==> config.mk <==
export PLATFORM = asap7
export DESIGN_NAME = lsu_ctrl
export DESIGN_NICKNAME = d
export VERILOG_FILES = /design/src/rtl/lsu_ctrl.sv
export SDC_FILE = /design/constraint.sdc
export NUM_CORES = 1
export LEC_CHECK = 0
export ABC_AREA = 1
export BUFFER_PORTS_ARGS = -buffer_cell BUFx2_ASAP7_75t_R
export CAP_MARGIN = 20
export CORE_MARGIN = 1.2
export CORE_UTILIZATION = 60
export CORNER = TC
export CTS_CLUSTER_SIZE = 20
export DETAILED_ROUTE_END_ITERATION = 10
export GPL_ROUTABILITY_DRIVEN = 0
export PLACE_DENSITY = 0.85
export RECOVER_POWER = 100
export SYNTH_ARGS = -nofsm -noshare
export SYNTH_HDL_FRONTEND = slang
export SYNTH_SLANG_ARGS = --single-unit
==> constraint.sdc <==
# times in ps, capacitances in fF
create_clock -name clk -period 1320 [get_ports clk]
set_clock_uncertainty 10 [all_clocks]
set_input_delay 66 -clock clk [delete_from_list [all_inputs] [get_ports clk]]
set_output_delay 66 -clock clk [all_outputs]
set_load 0.5 [all_outputs]
==> src/rtl/lsu_ctrl.sv <==
// lsu_ctrl: RV32I load/store initiator for a byte-masked, word-addressed, combinational-read memory.
// Define LSU_MISALIGN_SPLIT_EN to execute word-crossing accesses as two memory cycles.
module lsu_ctrl #(
    parameter int unsigned ADDR_W = 8
) (
    input  logic              clk,
    input  logic              rst,
    input  logic              req_valid,
    output logic              req_ready,
    input  logic              req_we,
    input  logic [2:0]        req_funct3,
    input  logic [31:0]       req_addr,
    input  logic [31:0]       req_wdata,
    output logic              rsp_valid,
    output logic [31:0]       rsp_rdata,
    output logic              rsp_err,
    output logic              mem_en,
    output logic [ADDR_W-1:0] mem_addr,
    output logic [31:0]       mem_wdata,
    output logic [3:0]        mem_mask,
    input  logic [31:0]       mem_rdata
);
    localparam int unsigned BA_W = ADDR_W + 2;

    typedef enum logic [1:0] {IDLE, ACC0, ACC1, RESP} state_t;

    state_t            state_q, state_d;
    logic              we_q, we_d;
    logic [2:0]        f3_q, f3_d;
    logic [BA_W-1:0]   addr_q, addr_d;
    logic [31:0]       wdata_q, wdata_d;
    logic [31:0]       buf0_q, buf0_d;
    logic              rdy_q, rdy_d;
    logic              rsp_valid_q, rsp_valid_d;
    logic [31:0]       rsp_rdata_q, rsp_rdata_d;
    logic              rsp_err_q, rsp_err_d;
    logic              mem_en_q, mem_en_d;
    logic [ADDR_W-1:0] mem_addr_q, mem_addr_d;
    logic [31:0]       mem_wdata_q, mem_wdata_d;
    logic [3:0]        mem_mask_q, mem_mask_d;

    logic              src_we;
    logic [2:0]        src_f3;
    logic [BA_W-1:0]   src_addr;
    logic [31:0]       src_wdata;
    logic [1:0]        off_c;
    logic [2:0]        size_c;
    logic [3:0]        smask_c;
    logic              legal_c, misalign_c, bad_c, split_c;
    logic [ADDR_W-1:0] word0_c;
    logic [63:0]       lane64_c;
    logic [7:0]        bm8_c;
    logic [5:0]        sh_c;
    logic              unused_addr_hi;

    assign unused_addr_hi = ^req_addr[31:BA_W];

    // Decode the live request while IDLE (for the ACC0 setup), the captured copy afterwards
    assign src_we    = (state_q == IDLE) ? req_we               : we_q;
    assign src_f3    = (state_q == IDLE) ? req_funct3           : f3_q;
    assign src_addr  = (state_q == IDLE) ? req_addr[BA_W-1:0]   : addr_q;
    assign src_wdata = (state_q == IDLE) ? req_wdata            : wdata_q;

    assign off_c    = src_addr[1:0];
    assign word0_c  = src_addr[BA_W-1:2];
    assign sh_c     = {1'b0, off_c, 3'b000};
    assign lane64_c = {32'b0, src_wdata} << sh_c;
    assign bm8_c    = {4'b0, smask_c} << off_c;

    always_comb begin
        size_c  = 3'd4;
        smask_c = 4'b1111;
        case (src_f3[1:0])
            2'b00:   begin size_c = 3'd1; smask_c = 4'b0001; end
            2'b01:   begin size_c = 3'd2; smask_c = 4'b0011; end
            default: begin size_c = 3'd4; smask_c = 4'b1111; end
        endcase
    end

    always_comb begin
        legal_c = 1'b0;
        case (src_f3)
            3'b000, 3'b001, 3'b010: legal_c = 1'b1;
            3'b100, 3'b101:         legal_c = !src_we;
            default:                legal_c = 1'b0;
        endcase
    end

`ifdef LSU_MISALIGN_SPLIT_EN
    assign misalign_c = 1'b0;
    assign split_c    = !bad_c && (({1'b0, off_c} + size_c) > 3'd4);
`else
    assign misalign_c = ((src_f3[1:0] == 2'b01) && off_c[0]) ||
                        ((src_f3[1:0] == 2'b10) && (off_c != 2'b00));
    assign split_c    = 1'b0;
`endif
    assign bad_c = !legal_c || misalign_c;

    function automatic logic [31:0] extend(input logic [2:0] f3, input logic [31:0] raw);
        case (f3)
            3'b000:  extend = {{24{raw[7]}}, raw[7:0]};
            3'b001:  extend = {{16{raw[15]}}, raw[15:0]};
            3'b100:  extend = {24'b0, raw[7:0]};
            3'b101:  extend = {16'b0, raw[15:0]};
            default: extend = raw;
        endcase
    endfunction

    always_comb begin
        state_d     = state_q;
        we_d        = we_q;
        f3_d        = f3_q;
        addr_d      = addr_q;
        wdata_d     = wdata_q;
        buf0_d      = buf0_q;
        rsp_valid_d = 1'b0;
        rsp_rdata_d = 32'b0;
        rsp_err_d   = 1'b0;
        mem_en_d    = 1'b0;
        mem_addr_d  = '0;
        mem_wdata_d = 32'b0;
        mem_mask_d  = 4'b0;
        case (state_q)
            IDLE: begin
                if (req_valid) begin
                    we_d    = req_we;
                    f3_d    = req_funct3;
                    addr_d  = req_addr[BA_W-1:0];
                    wdata_d = req_wdata;
                    state_d = ACC0;
                    if (!bad_c) begin
                        mem_en_d    = req_we;
                        mem_addr_d  = word0_c;
                        mem_wdata_d = lane64_c[31:0];
                        mem_mask_d  = bm8_c[3:0];
                    end
                end
            end
            ACC0: begin
                buf0_d = mem_rdata;
                if (split_c) begin
                    state_d     = ACC1;
                    mem_en_d    = we_q;
                    mem_addr_d  = word0_c + ADDR_W'(1);
                    mem_wdata_d = lane64_c[63:32];
                    mem_mask_d  = bm8_c[7:4];
                end else begin
                    state_d     = RESP;
                    rsp_valid_d = 1'b1;
                    rsp_err_d   = bad_c;
                    if (!bad_c && !we_q)
                        rsp_rdata_d = extend(f3_q, 32'(mem_rdata >> sh_c));
                end
            end
            ACC1: begin
                state_d     = RESP;
                rsp_valid_d = 1'b1;
                if (!we_q)
                    rsp_rdata_d = extend(f3_q, 32'({mem_rdata, buf0_q} >> sh_c));
            end
            default: state_d = IDLE;
        endcase
        rdy_d = (state_d == IDLE);
    end

    always_ff @(posedge clk or posedge rst) begin
        if (rst) begin
            state_q     <= IDLE;
            we_q        <= 1'b0;
            f3_q        <= 3'b0;
            addr_q      <= '0;
            wdata_q     <= 32'b0;
            buf0_q      <= 32'b0;
            rdy_q       <= 1'b1;
            rsp_valid_q <= 1'b0;
            rsp_rdata_q <= 32'b0;
            rsp_err_q   <= 1'b0;
            mem_en_q    <= 1'b0;
            mem_addr_q  <= '0;
            mem_wdata_q <= 32'b0;
            mem_mask_q  <= 4'b0;
        end else begin
            state_q     <= state_d;
            we_q        <= we_d;
            f3_q        <= f3_d;
            addr_q      <= addr_d;
            wdata_q     <= wdata_d;
            buf0_q      <= buf0_d;
            rdy_q       <= rdy_d;
            rsp_valid_q <= rsp_valid_d;
            rsp_rdata_q <= rsp_rdata_d;
            rsp_err_q   <= rsp_err_d;
            mem_en_q    <= mem_en_d;
            mem_addr_q  <= mem_addr_d;
            mem_wdata_q <= mem_wdata_d;
            mem_mask_q  <= mem_mask_d;
        end
    end

    assign req_ready = rdy_q;
    assign rsp_valid = rsp_valid_q;
    assign rsp_rdata = rsp_rdata_q;
    assign rsp_err   = rsp_err_q;
    assign mem_en    = mem_en_q;
    assign mem_addr  = mem_addr_q;
    assign mem_wdata = mem_wdata_q;
    assign mem_mask  = mem_mask_q;

endmodule

### Word level (Yosys, flattened, before mapping)

Index checks and enable logic that the tools add are counted.

| storage, ports and cells | value |
|---|---|
| bits of input ports | 103 |
| register bits | 160 |
| output and inout port bits | 80 |

| cells by class | value |
|---|---|
| muxes and demuxes | 27 |
| shift operators | 4 |
| eq/ne operators | 11 |
| reduce and logical (&&, ||, !) cells | 19 |

Operators by type and width:

| cell | number |
|---|---|
| 32-bit one-hot mux with 4 select lines | 2 |
| 32-bit two-way mux | 6 |
| 32-bit one-hot mux with 2 select lines | 1 |
| 64-bit by 5-bit >> shifter with 32-bit output | 1 |
| 32-bit by 5-bit left shift with 32-bit output | 1 |
| 32-bit by 5-bit >> shifter with 32-bit output | 1 |
| 8-bit two-way mux | 3 |
| 3-bit == test, second input constant | 4 |
| 4-bit two-way mux | 3 |
| 10-bit two-way mux | 1 |
| 4-bit one-hot mux with 2 select lines | 1 |
| 3-bit by 1-bit == test with 1-bit output, second input constant | 2 |
| 2-bit zero test | 3 |
| 3-bit zero test | 2 |
| 1-bit two-way mux | 6 |
| 2-bit by 1-bit == test with 1-bit output, second input constant | 2 |
| 2-bit == test, second input constant | 2 |
| 1-bit zero test | 4 |
| 2-bit one-hot mux with 2 select lines | 1 |
| 2-bit OR reduction | 2 |
| 4-bit by 2-bit left shift with 4-bit output | 1 |
| 3-bit by 2-bit == test with 1-bit output, second input constant | 1 |
| 1-bit logical AND | 3 |
| 3-bit two-way mux | 1 |
| other kinds (6) | 7 |

### Logic depth before layout (Yosys ltp)

Gate-level depths: netlist of run 1.

| logic depth | value |
|---|---|
| depth after elaboration | 11 |
| mapped depth | 11 |
| mapped depth without buffers | 8 |

### Worst setup path before layout of run 1

OpenSTA, ideal clock, no wires.

| path | value |
|---|---|
| kind | register -> register |
| start point | register rsp_valid (netlist name) |
| end point | register mem_mask_q[2], in the netlist mem_mask[2] |
| arrival time | 311.6 ps |
| clock period less this slack | 346.0 ps |
| buffers on the path | 3 |
| slack | 974.0 ps |
| cell stages (with the launch flop) | 11 |
| cell sequence | DFFASRHQNx1 -> BUFx4f -> NAND2x2 -> BUFx3 -> AOI21x1 -> AOI21x1 -> NAND2x2 -> NAND2x2 -> NAND2x2 -> BUFx6f -> AOI21x1 |

RTL lines:

| item | line | RTL |
|---|---|---|
| end signal: assignment | 196 | `mem_mask_q <= mem_mask_d;` |
| end: declaration | 40 | `logic [3:0] mem_mask_q, mem_mask_d;` |

### Worst setup path in the final report of run 1

| path | value |
|---|---|
| start point | register state_q[0] |
| end point | register mem_wdata_q[31], in the netlist mem_wdata[31] |

| between the ends | value |
|---|---|
| word-level cells in the longest chain between the ends | 10 |

Ends and longest elaborated chain:

| item | line | RTL |
|---|---|---|
| start: declaration | 27 | `state_t state_q, state_d;` |
| start signal: assignment | 183 | `state_q <= state_d;` |
| 2-bit zero test (*) | -- |  |
| 3-bit two-way mux | 60 | `assign src_f3 = (state_q == IDLE) ? req_funct3 : f3_q;` |
| 3-bit by 1-bit == test with 1-bit output, or another cell as far along | 82 | `case (src_f3)` |
| 3-bit OR reduction / 2-bit OR reduction (equally long branches) | 82 |  |
| 1-bit one-hot mux with 2 select lines | 82 |  |
| 1-bit zero test | 97 | `assign bad_c = !legal_c \|\| misalign_c;` |
| 1-bit logical OR | 97 |  |
| 32-bit two-way mux | 131 | `if (!bad_c) begin` |
| 32-bit two-way mux | 125 | `if (req_valid) begin` |
| 32-bit two-way mux (*) | -- |  |
| net mem_wdata_d[31] | 39 | `logic [31:0] mem_wdata_q, mem_wdata_d;` |
| end signal: assignment | 195 | `mem_wdata_q <= mem_wdata_d;` |
| end: declaration | 39 |  |

The timed path passes the listed nets; every way through them passes the cells marked *.
A chain may end at the register's enable or synchronous reset.

==> results.sh, run 1 <==
export IMPL_synthTopCellsByCount="NOR2x1 (212), DFFASRHQNx1 (151), AO21x1 (145)"
export IMPL_worstPathArrival_ps=986
export IMPL_h_tree_depth=4
export IMPL_post_route_period_util_pct=69.9
export IMPL_ys_async_sr_fraction_pct=100
export IMPL_cp_cell_sequence="AND2x2 > AOI21x1 > BUFx2 > INVx1 > NOR2x1 > NAND2x2 > NAND2x1 > NAND2x2 > NOR2x1"
export IMPL_core_um2=224
export IMPL_num_vias=10500
export IMPL_startpoint_type="flip-flop"
export IMPL_routedWlPerCell_um=2.01
export IMPL_violations="max-capacitance violations, max-slew violations"
export IMPL_path_class="flip-flop to flip-flop"
export IMPL_period_needed_ps=922
export IMPL_hold_ws_ps=3.80
export IMPL_grt_pass1_vias=9490
export IMPL_antenna_left=0
export IMPL_grt_util_m4_pct=3.21
export IMPL_initial_core_util_pct=61.3
export IMPL_slew_limit_headroom_pct=-147
export IMPL_synth_area_leaders="DFFASRHQNx1 (42%), NOR2x1 (14%), OAI21x1 (12%)"
export IMPL_total_power_uw=916
export IMPL_powerDensity_nw_per_um2=5550
export IMPL_fp_dieH_um=17.5
export IMPL_grt_usage_pct=12.0
export IMPL_crit_start="state_q[0]$_DFF_PP0_"
export IMPL_setup_tns_ps=0
export IMPL_min_path_type="primary input to flip-flop"
export IMPL_clock_path_buffers=2
export IMPL_slew_viol_final=221
export IMPL_die_width_um=17.5
export IMPL_hold_violations=0
export IMPL_drt_iter0_drc=265
export IMPL_path_delay_family="simple AND/OR/NAND/NOR gates"
export IMPL_ioPinCount=183
export IMPL_synth_seq_cells=151
export IMPL_drt_vias_per_instance=6.93
export IMPL_ys_dominant_reg_cell="DFFASRHQNx1"
export IMPL_slowest_stage="INVx1"
export IMPL_grt_max_degree=91
export IMPL_drc=0
export IMPL_syn_inst=1040
export IMPL_postCtsSetupBuffers=0
export IMPL_seq_area_frac_synth_pct=41.7
export IMPL_overflow=0
export IMPL_ys_types=28
export IMPL_grt_pass1_wl_um=4750
export IMPL_nFillCells=1164
export IMPL_numCtsBuffers=17
export IMPL_leakage_uw=0.109
export IMPL_tightest_slew_ps=790
export IMPL_cts_tree="built"
export IMPL_clkLatencyLatePin_ps=87
export IMPL_port_buffers=160
export IMPL_syn_avg_cell_area_um2=0.132
export IMPL_cp_num_buf_inv=2
export IMPL_synth_warnings=1
export IMPL_first_pass_iters=4
export IMPL_busiest_layer="M2"
export IMPL_synth_area_um2=137
export IMPL_nets=1491
export IMPL_ctsHoldBuffers=78
export IMPL_cp_required_ps=1384
export IMPL_synth_top_cell_area_share_pct=41.7
export IMPL_cts_repair_resized=0
export IMPL_hp_start="req_addr[6]"
export IMPL_vdd_ir_drop_max_mv=3.19
export IMPL_rr_startpoint="state_q[0]$_DFF_PP0_"
export IMPL_clkTransAtPathRegs_ps=17
export IMPL_max_cap_viol_count=1
export IMPL_crit_path_end_kind="flip-flop"
export IMPL_max_freq_mhz=1080
export IMPL_rows=55
export IMPL_crit_fanout=51
export IMPL_grtUsagem3_pct=23.0
export IMPL_wl_um=3030
export IMPL_drive_gt1_share_pct=25.1
export IMPL_status="complete, but fails checks"
export IMPL_hpwl_um=2080
export IMPL_area_growth_pct=20.2
export IMPL_use_m2_pct=30.0
export IMPL_setup_viol_count_final=0
export IMPL_dieArea_um2=307
export IMPL_cts_root_buf="BUFx4"
export IMPL_fin_util_pct=73.7
export IMPL_antennaDiodeCount=0
export IMPL_slowest_delay_ps=224
export IMPL_clock_sinks=151
export IMPL_yosysMostFrequentCell="NOR2x1"
export IMPL_rsz0062_at_grt="no"
export IMPL_post_synth_top_area_cell="DFFASRHQNx1"
-- logic make-up (layout without fill, tap and decap cells) --
group	count (synthesis)	in the layout	share of synthesized area, %
compound gates	365	365	28.0
xor+xnor	1	1	0.117
buf+inv	187	397	7.94
flops	151	151	41.7
other cells	1	151	0.0319
simple gates	335	335	22.1
-- state kept, by name (all words and copies together), names as in the netlist, 2 cells and up --
name / cells
wdata_q: 32
mem_mask: 4
f3_q: 3
mem_wdata: 32
addr_q: 2
buf0_q: 32
mem_addr: 8
rsp_rdata: 32
-- worst reg2reg max path: cells and delay by family, from the launching register on --
| family | cells | stage delay (ps) |
|---|---|---|
| flip-flops | 1 | 102 |
| buffers and inverters | 2 | 309 |
| AND/OR/NAND/NOR | 6 | 458 |
| AO/OA/AOI/OAI | 1 | 32 |
-- cells in the final DEF, fill, tap and decap left out, types with 8 or more instances in the layout --
cell type and instances:
AND2x2 30, AND3x1 23, AND4x1 8, AO21x1 145
AOI21x1 47, BUFx10 17, BUFx2 247, DFFASRHQNx1 151
INVx1 115, NAND2x1 41, NOR2x1 212, NOR2x2 8
OA21x2 19, OAI21x1 143, TIEHIx1 151
-- layout make-up --
class | instances | area, um2 | area share [%]
multi-input cells | 701 | 68.8 | 41.7
flip-flops and latches | 151 | 57.2 | 34.7
repair buffers | 251 | 18.4 | 11.1
tie cells | 151 | 6.60 | 4.01
inverters | 115 | 5.03 | 3.05
clock buffers | 18 | 3.57 | 2.17
well taps | 110 | 3.21 | 1.95
clock inverters | 13 | 2.01 | 1.22
-- where the power goes --
part           switching, uW  total, uW  internal [uW]
clock network           61.3        124           62.4
registers               42.0        228            186
logic                    350        564            214
total                    453        916            462
-- worst paths after layout --
check                                          endpoint  slack (ps)  cells after the start
worst max register to register  mem_wdata[31]$_DFF_PP0_         398                      9
worst max-delay path            mem_wdata[31]$_DFF_PP0_         398                      9
min in group asynchronous         mem_addr[0]$_DFF_PP0_         176                      2
worst min-delay path              mem_addr[4]$_DFF_PP0_           4                      3
worst min register to register    addr_q[1]$_DFFE_PP0P_          51                      1
max in group asynchronous           req_ready$_DFF_PP1_         726                      3
-- layer usage --
layer,up-vias,wire length (um)
M4,122,435
M1,3907,-
M2,5593,1050
M6,0,0
M3,848,1440
M5,0,107
M7,-,0
-- stage by stage --
step	cell area, um2	instances	setup slack, ps
after floorplan	144	1190	670
after global placement	154	1397	711
after detailed placement	154	1397	707
after CTS	165	1506	703
after global routing	165	1510	358
final	165	1510	398
(Power assumes the default switching activity.)
==> inputs of run 2 (changes only) <==
Settings changed: CORE_UTILIZATION 60 to 58, PLACE_DENSITY 0.85 to 0.83.
Clock period 1320 ps to 890 ps, I/O delays scaled along.
==> run 2 against run 1 <==
Against the previous run:
- the flow still finishes with violations (max-capacitance violations, max-slew violations)
- critical endpoint unchanged
- count of clock-buffer cells in the layout unchanged
- combinational power up 49%
- via count up 4.2%
- critical path type unchanged
- die area up 3.0%
- maximum frequency up 27%
- final area up 4.7%
==> results.sh, run 2 (synthesis gave the netlist of run 1 again) <==
export IMPL_status="complete, but fails checks"
export IMPL_violations="max-capacitance violations, max-slew violations"
export IMPL_drc=0
export IMPL_nets=1587
export IMPL_cp_required_ps=954
export IMPL_hpwl_um=2090
export IMPL_grt_usage_pct=12.1
export IMPL_cp_cell_sequence="AND2x2 > AOI21x1 > INVx3 > NOR2x1 > NAND2x2 > NAND2x1 > NAND2x2 > NOR2x1"
export IMPL_dp_cells=1398
export IMPL_h_tree_depth=4
export IMPL_slew_limit_headroom_pct=-69.7
export IMPL_hold_violations=0
export IMPL_rows=56
export IMPL_grtUsagem3_pct=24.0
export IMPL_clkLatencyLatePin_ps=88
export IMPL_grt_max_degree=110
export IMPL_tightest_slew_ps=543
export IMPL_area_growth_pct=25.9
export IMPL_grt_pass1_wl_um=5030
export IMPL_path_class="flip-flop to flip-flop"
export IMPL_cts_tree="built"
export IMPL_setup_viol_count_final=0
export IMPL_min_path_type="primary input to flip-flop"
export IMPL_cts_root_buf="BUFx4"
export IMPL_place_area_um2=154
export IMPL_hp_start="req_wdata[21]"
export IMPL_die_width_um=17.8
export IMPL_r2r_end="mem_wdata[31]$_DFF_PP0_"
export IMPL_timing_final_ws_setup_ps=161
export IMPL_min_to="wdata_q[21]$_DFFE_PP0P_"
export IMPL_leakage_uw=0.117
export IMPL_rr_startpoint="state_q[0]$_DFF_PP0_"
export IMPL_setup_tns_ps=0
export IMPL_max_cap_viol_count=1
export IMPL_crit_fanout=51
export IMPL_period_needed_ps=729
export IMPL_antennaDiodeCount=0
export IMPL_startpoint_type="flip-flop"
export IMPL_numCtsBuffers=17
export IMPL_powerDensity_nw_per_um2=7930
export IMPL_slowest_delay_ps=121
export IMPL_finalNonFillerCells=1609
export IMPL_ioPinCount=183
export IMPL_overflow=0
export IMPL_drt_vias_per_instance=6.78
export IMPL_nFillCells=1131
export IMPL_routedWlPerCell_um=1.97
export IMPL_antenna_left=0
export IMPL_core_um2=231
export IMPL_clock_sinks=151
export IMPL_worstPathArrival_ps=792
export IMPL_grt_util_m4_pct=4.12
export IMPL_multi_input_area_um2=68.8
export IMPL_drt_iter0_drc=181
export IMPL_fp_dieH_um=17.8
export IMPL_grt_pass1_vias=9903
export IMPL_dieArea_um2=316
export IMPL_vdd_ir_drop_max_mv=4.82
export IMPL_rsz0062_at_grt="no"
export IMPL_clock_path_buffers=2
export IMPL_drive_gt1_share_pct=30.1
export IMPL_slew_viol_final=240
export IMPL_wl_um=3170
export IMPL_final_cell_mix="BUFx2 (343), NOR2x1 (212), DFFASRHQNx1 (151), TIEHIx1 (151), AO21x1 (145)"
export IMPL_max_freq_mhz=1370
export IMPL_crit_path_end_kind="flip-flop"
export IMPL_reg2reg_depth=8
export IMPL_total_power_uw=1370
export IMPL_area_sequential_um2=57.2
export IMPL_slowest_stage="AND2x2"
export IMPL_port_buffers=160
export IMPL_num_vias=10900
export IMPL_busiest_layer="M2"
export IMPL_layout_commonest_cell="BUFx2"
export IMPL_clkTransAtPathRegs_ps=23
export IMPL_use_m2_pct=28.5
export IMPL_first_pass_iters=4
export IMPL_r2r_slack_ps=161
export IMPL_initial_core_util_pct=59.3
export IMPL_dp_slack_ps=300
export IMPL_hold_depth=4
export IMPL_finalInstanceArea_um2=173
export IMPL_post_route_period_util_pct=81.9
[run 2: changes by cell type in the layout (fill, tap and decap cells not counted)]
cell,before,now
BUFx10,17,16
CKINVDCx6p67,1,3
BUFx8,0,1
INVx1,115,114
INVx3,2,3
INVx5,2,1
BUFx3,4,3
BUFx6f,0,1
INVx8,1,2
BUFx2,247,343
INVx4,2,1
[run 2: routing by layer]
metal,wire length [um],part of all wire (%),up-vias
M7,0,0,-
M6,0,0,0
M5,105,3.3,0
M3,1540,48,825
M1,-,-,4100
M2,1100,35,5863
M4,430,14,118
[run 2: per-stage QoR]
stage | utilization, % | hold WS, ps
floorplan | - | 36.8
finish | 74.7 | 1.92
detailed placement | 66.5 | 51.9
CTS | 74.4 | 0.121
global placement | 66.5 | 50.6
global route | 74.7 | -0.848
[run 2: report_power, final]
| group | internal [uW] | leakage, uW | switching, uW |
|---|---|---|---|
| Sequential | 275 | 0.0237 | 63.4 |
| Combinational | 320 | 0.0857 | 521 |
| Clock | 93.4 | 0.00734 | 95.1 |
| Total | 688 | 0.117 | 680 |
[run 2: worst max-delay path: cells and delay by family, from the launching register on]
| family | cells | cell delay [ps] |
|---|---|---|
| AO/OA/AOI/OAI | 1 | 79 |
| buffers and inverters | 1 | 95 |
| flip-flops | 1 | 102 |
| AND/OR/NAND/NOR | 6 | 406 |
[run 2: worst max-delay path by stage]
stage,from,endpoint,slack [ps],cells past startpoint
global route,state_q[0]$_DFF_PP0_,mem_wdata[25]$_DFF_PP0_,141,8
global placement,state_q[0]$_DFF_PP0_,rsp_rdata[17]$_DFF_PP0_,309,9
finish,state_q[0]$_DFF_PP0_,mem_wdata[31]$_DFF_PP0_,161,8
floorplan,rst,req_ready$_DFF_PP1_,261,1
detailed placement,state_q[0]$_DFF_PP0_,rsp_rdata[17]$_DFF_PP0_,300,9
CTS,state_q[0]$_DFF_PP0_,rsp_rdata[17]$_DFF_PP0_,299,9
[run 2: area by class of cell]
class                   instances  area share (%)
flip-flops and latches        151            33.2
clock buffers                  18            2.05
multi-input cells             701            39.9
repair buffers                347            14.7
clock inverters                14            1.55
tie cells                     151            3.83
well taps                     112            1.89
inverters                     115            2.93
[run 2: timing repair]
action	CTS	global route
hold buffers	166	13
gates resized for setup	0	0
setup buffers	0	0
endpoints found under the hold margin	134	18
==> inputs of run 3 (changes only) <==
Settings changed: ABC_AREA 1 to 0, CORE_UTILIZATION 58 to 52, PLACE_DENSITY 0.83 to 0.79.
Clock period 890 ps to 610 ps, I/O delays scaled along.
==> run 3 against run 2 <==
Against the previous run:
- the run still ends with max-capacitance violations, max-slew violations unresolved
- global-route usage up 0.40 points
- maximum frequency rose by 35%
- routed wire length increased by 8.9%
- sequential share of layout area up 0.61 points
- final area decreased by 1.8%
- cell count is 0.81% lower
- die area grew 5.0%
- worst setup slack got worse by 93 ps
- clock power is 41% higher
- critical path type unchanged
==> results.sh, run 3 <==
export IMPL_first_pass_iters=4
export IMPL_num_vias=11600
export IMPL_drive_gt1_share_pct=44.7
export IMPL_crit_path_end_kind="flip-flop"
export IMPL_synth_comb_area_leader="compound AO/OA/AOI/OAI gates"
export IMPL_startpoint_type="flip-flop"
export IMPL_post_synth_top_area_cell="DFFASRHQNx1"
export IMPL_setup_tns_ps=0
export IMPL_clock_sinks=151
export IMPL_slew_limit_headroom_pct=-114
export IMPL_synth_warnings=1
export IMPL_cp_required_ps=677
export IMPL_area_growth_pct=30.3
export IMPL_hpwl_um=2250
export IMPL_grt_usage_pct=12.5
export IMPL_die_width_um=18.2
export IMPL_hold_ws_ps=1.56
export IMPL_clock_path_buffers=2
export IMPL_final_cell_mix="BUFx2 (401), DFFASRHQNx1 (151), TIEHIx1 (151)"
export IMPL_dp_slack_ps=115
export IMPL_timing_final_ws_setup_ps=68.9
export IMPL_grt_max_degree=80
export IMPL_synth_seq_cells=151
export IMPL_powerDensity_nw_per_um2=10500
export IMPL_nets=1570
export IMPL_cts_root_buf="BUFx4"
export IMPL_max_freq_mhz=1850
export IMPL_h_tree_depth=4
export IMPL_rsz0062_at_grt="no"
export IMPL_grt_pass1_vias=10300
export IMPL_rows=58
export IMPL_violations="max-capacitance violations, max-slew violations"
export IMPL_yosysMostFrequentCell="DFFASRHQNx1"
export IMPL_tightest_slew_ps=686
export IMPL_ioPinCount=183
export IMPL_ys_types=32
export IMPL_status="complete, but fails checks"
export IMPL_synth_area_leaders="DFFASRHQNx1 (44%), AO21x1 (9.2%), NAND2x1 (6.2%)"
export IMPL_hold_violations=0
export IMPL_wl_um=3450
export IMPL_vdd_ir_drop_max_mv=3.93
export IMPL_antenna_left=0
export IMPL_crit_fanout=49
export IMPL_min_path_type="primary input to flip-flop"
export IMPL_drt_vias_per_instance=7.26
export IMPL_syn_avg_cell_area_um2=0.135
export IMPL_ys_dominant_reg_cell="DFFASRHQNx1"
export IMPL_synthTopCellsByCount="DFFASRHQNx1 (151), AO21x1 (136), INVx1 (106)"
export IMPL_routedWlPerCell_um=2.16
export IMPL_grt_pass1_wl_um=5310
export IMPL_seq_area_frac_synth_pct=44.0
export IMPL_dieArea_um2=332
export IMPL_synth_adder_area_share_pct=0
export IMPL_yosys_area_share_simple_pct=20.3
export IMPL_initial_core_util_pct=52.7
export IMPL_path_class="flip-flop to flip-flop"
export IMPL_nFillCells=1323
export IMPL_ys_async_sr_fraction_pct=100
export IMPL_max_cap_viol_count=1
export IMPL_leakage_uw=0.126
export IMPL_clkTransAtPathRegs_ps=17
export IMPL_setup_viol_count_final=0
export IMPL_clkLatencyLatePin_ps=86
export IMPL_synth_area_um2=130
export IMPL_core_um2=247
export IMPL_layout_commonest_cell="BUFx2"
export IMPL_fp_dieH_um=18.2
export IMPL_syn_inst=964
export IMPL_period_needed_ps=541
export IMPL_overflow=0
export IMPL_drt_iter0_drc=362
export IMPL_worstPathArrival_ps=608
export IMPL_synthXorXnorAreaFrac_pct=0.123
export IMPL_postCtsSetupBuffers=0
export IMPL_numCtsBuffers=17
export IMPL_synth_top_cell_area_share_pct=44.0
export IMPL_drc=0
export IMPL_synth_compound_gate_area_share_pct=27.3
export IMPL_antennaDiodeCount=0
export IMPL_port_buffers=160
export IMPL_slew_viol_final=154
export IMPL_cts_tree="built"
export IMPL_post_route_period_util_pct=88.7
[run 3: cell count changes in the layout (fill, tap and decap cells not counted), sizes merged, moves of 16 or more]
cell   previous run  this run
AND3             23        78
BUF             365       429
OR2               2        18
AO221             0        24
NOR2            220        11
AND2             30        56
OAI21           143         0
OA21             19        75
AO22              0        17
OA211             0        56
NAND2            47        93
AOI21            47        16
[run 3: metal layers]
metal  track usage (%)  wire [um]  vias to the layer above
M1                   -          -                     4190
M2                31.3       1130                     6155
M3                23.7       1580                     1102
M4                3.70        622                      137
M5                3.05        118                        2
M6                   0          3                        0
M7                   0          0                        -
[run 3: worst max-delay path: stages (launching register included)]
cell and delay, ps:
DFFASRHQNx1 71, BUFx2 47, AND2x4 61, NAND2x1 58
NAND2x1 80, BUFx2 71, NAND2x1 15, OA211x2 40
AO21x1 30, OA211x2 35
[run 3: area by class of cell]
cell class	instances	area, um2	area share (%)
clock buffer	19	3.65	2.15
clock inverter	13	1.75	1.03
inverter	106	4.64	2.74
multi-input combinational	630	62.1	36.7
sequential	151	57.2	33.8
tap	116	3.38	2.00
tie	151	6.60	3.90
timing repair buffer	410	30.1	17.8
[run 3: what timing repair did]
item,4_1_cts,5_1_grt
gates resized for setup,0,0
hold buffers,229,3
hold endpoints to repair,181,3
[run 3: through the flow]
stage | cell area (um2) | std cells | power (uW) | util [%]
5_1_grt | 169 | 1596 | 1830 | 68.6
2_1_floorplan | 137 | 1114 | 1310 | -
3_3_place_gp | 147 | 1332 | 1410 | 59.7
4_1_cts | 170 | 1593 | 1760 | 68.7
3_5_place_dp | 147 | 1332 | 1420 | 59.7
6_report | 169 | 1596 | 1780 | 68.6
[run 3: final timing paths]
| path | start | endpoint | slack, ps | cells past startpoint |
|---|---|---|---|---|
| max | rsp_valid$_DFF_PP0_ | mem_wdata[29]$_DFF_PP0_ | 69 | 9 |
| min | mem_rdata[7] | buf0_q[7]$_DFFE_PP0P_ | 2 | 4 |
| max reg2reg | rsp_valid$_DFF_PP0_ | mem_wdata[29]$_DFF_PP0_ | 69 | 9 |
| min reg2reg | buf0_q[1]$_DFFE_PP0P_ | buf0_q[1]$_DFFE_PP0P_ | 63 | 2 |
| max in group asynchronous | rst | wdata_q[3]$_DFFE_PP0P_ | 100 | 5 |
| min in group asynchronous | rst | rsp_rdata[20]$_DFF_PP0_ | 149 | 4 |
[run 3: report_power, final]
group,switching [uW],internal (uW),leakage (uW)
Clock,130,136,0.00714
Combinational,523,532,0.0939
Sequential,78.1,379,0.0248
Total,731,1050,0.126
[run 3: kinds of logic after synthesis]
family          Yosys count
buf+inv                 182
xor+xnor                  1
other cells               1
compound gates          336
flops                   151
simple gates            293
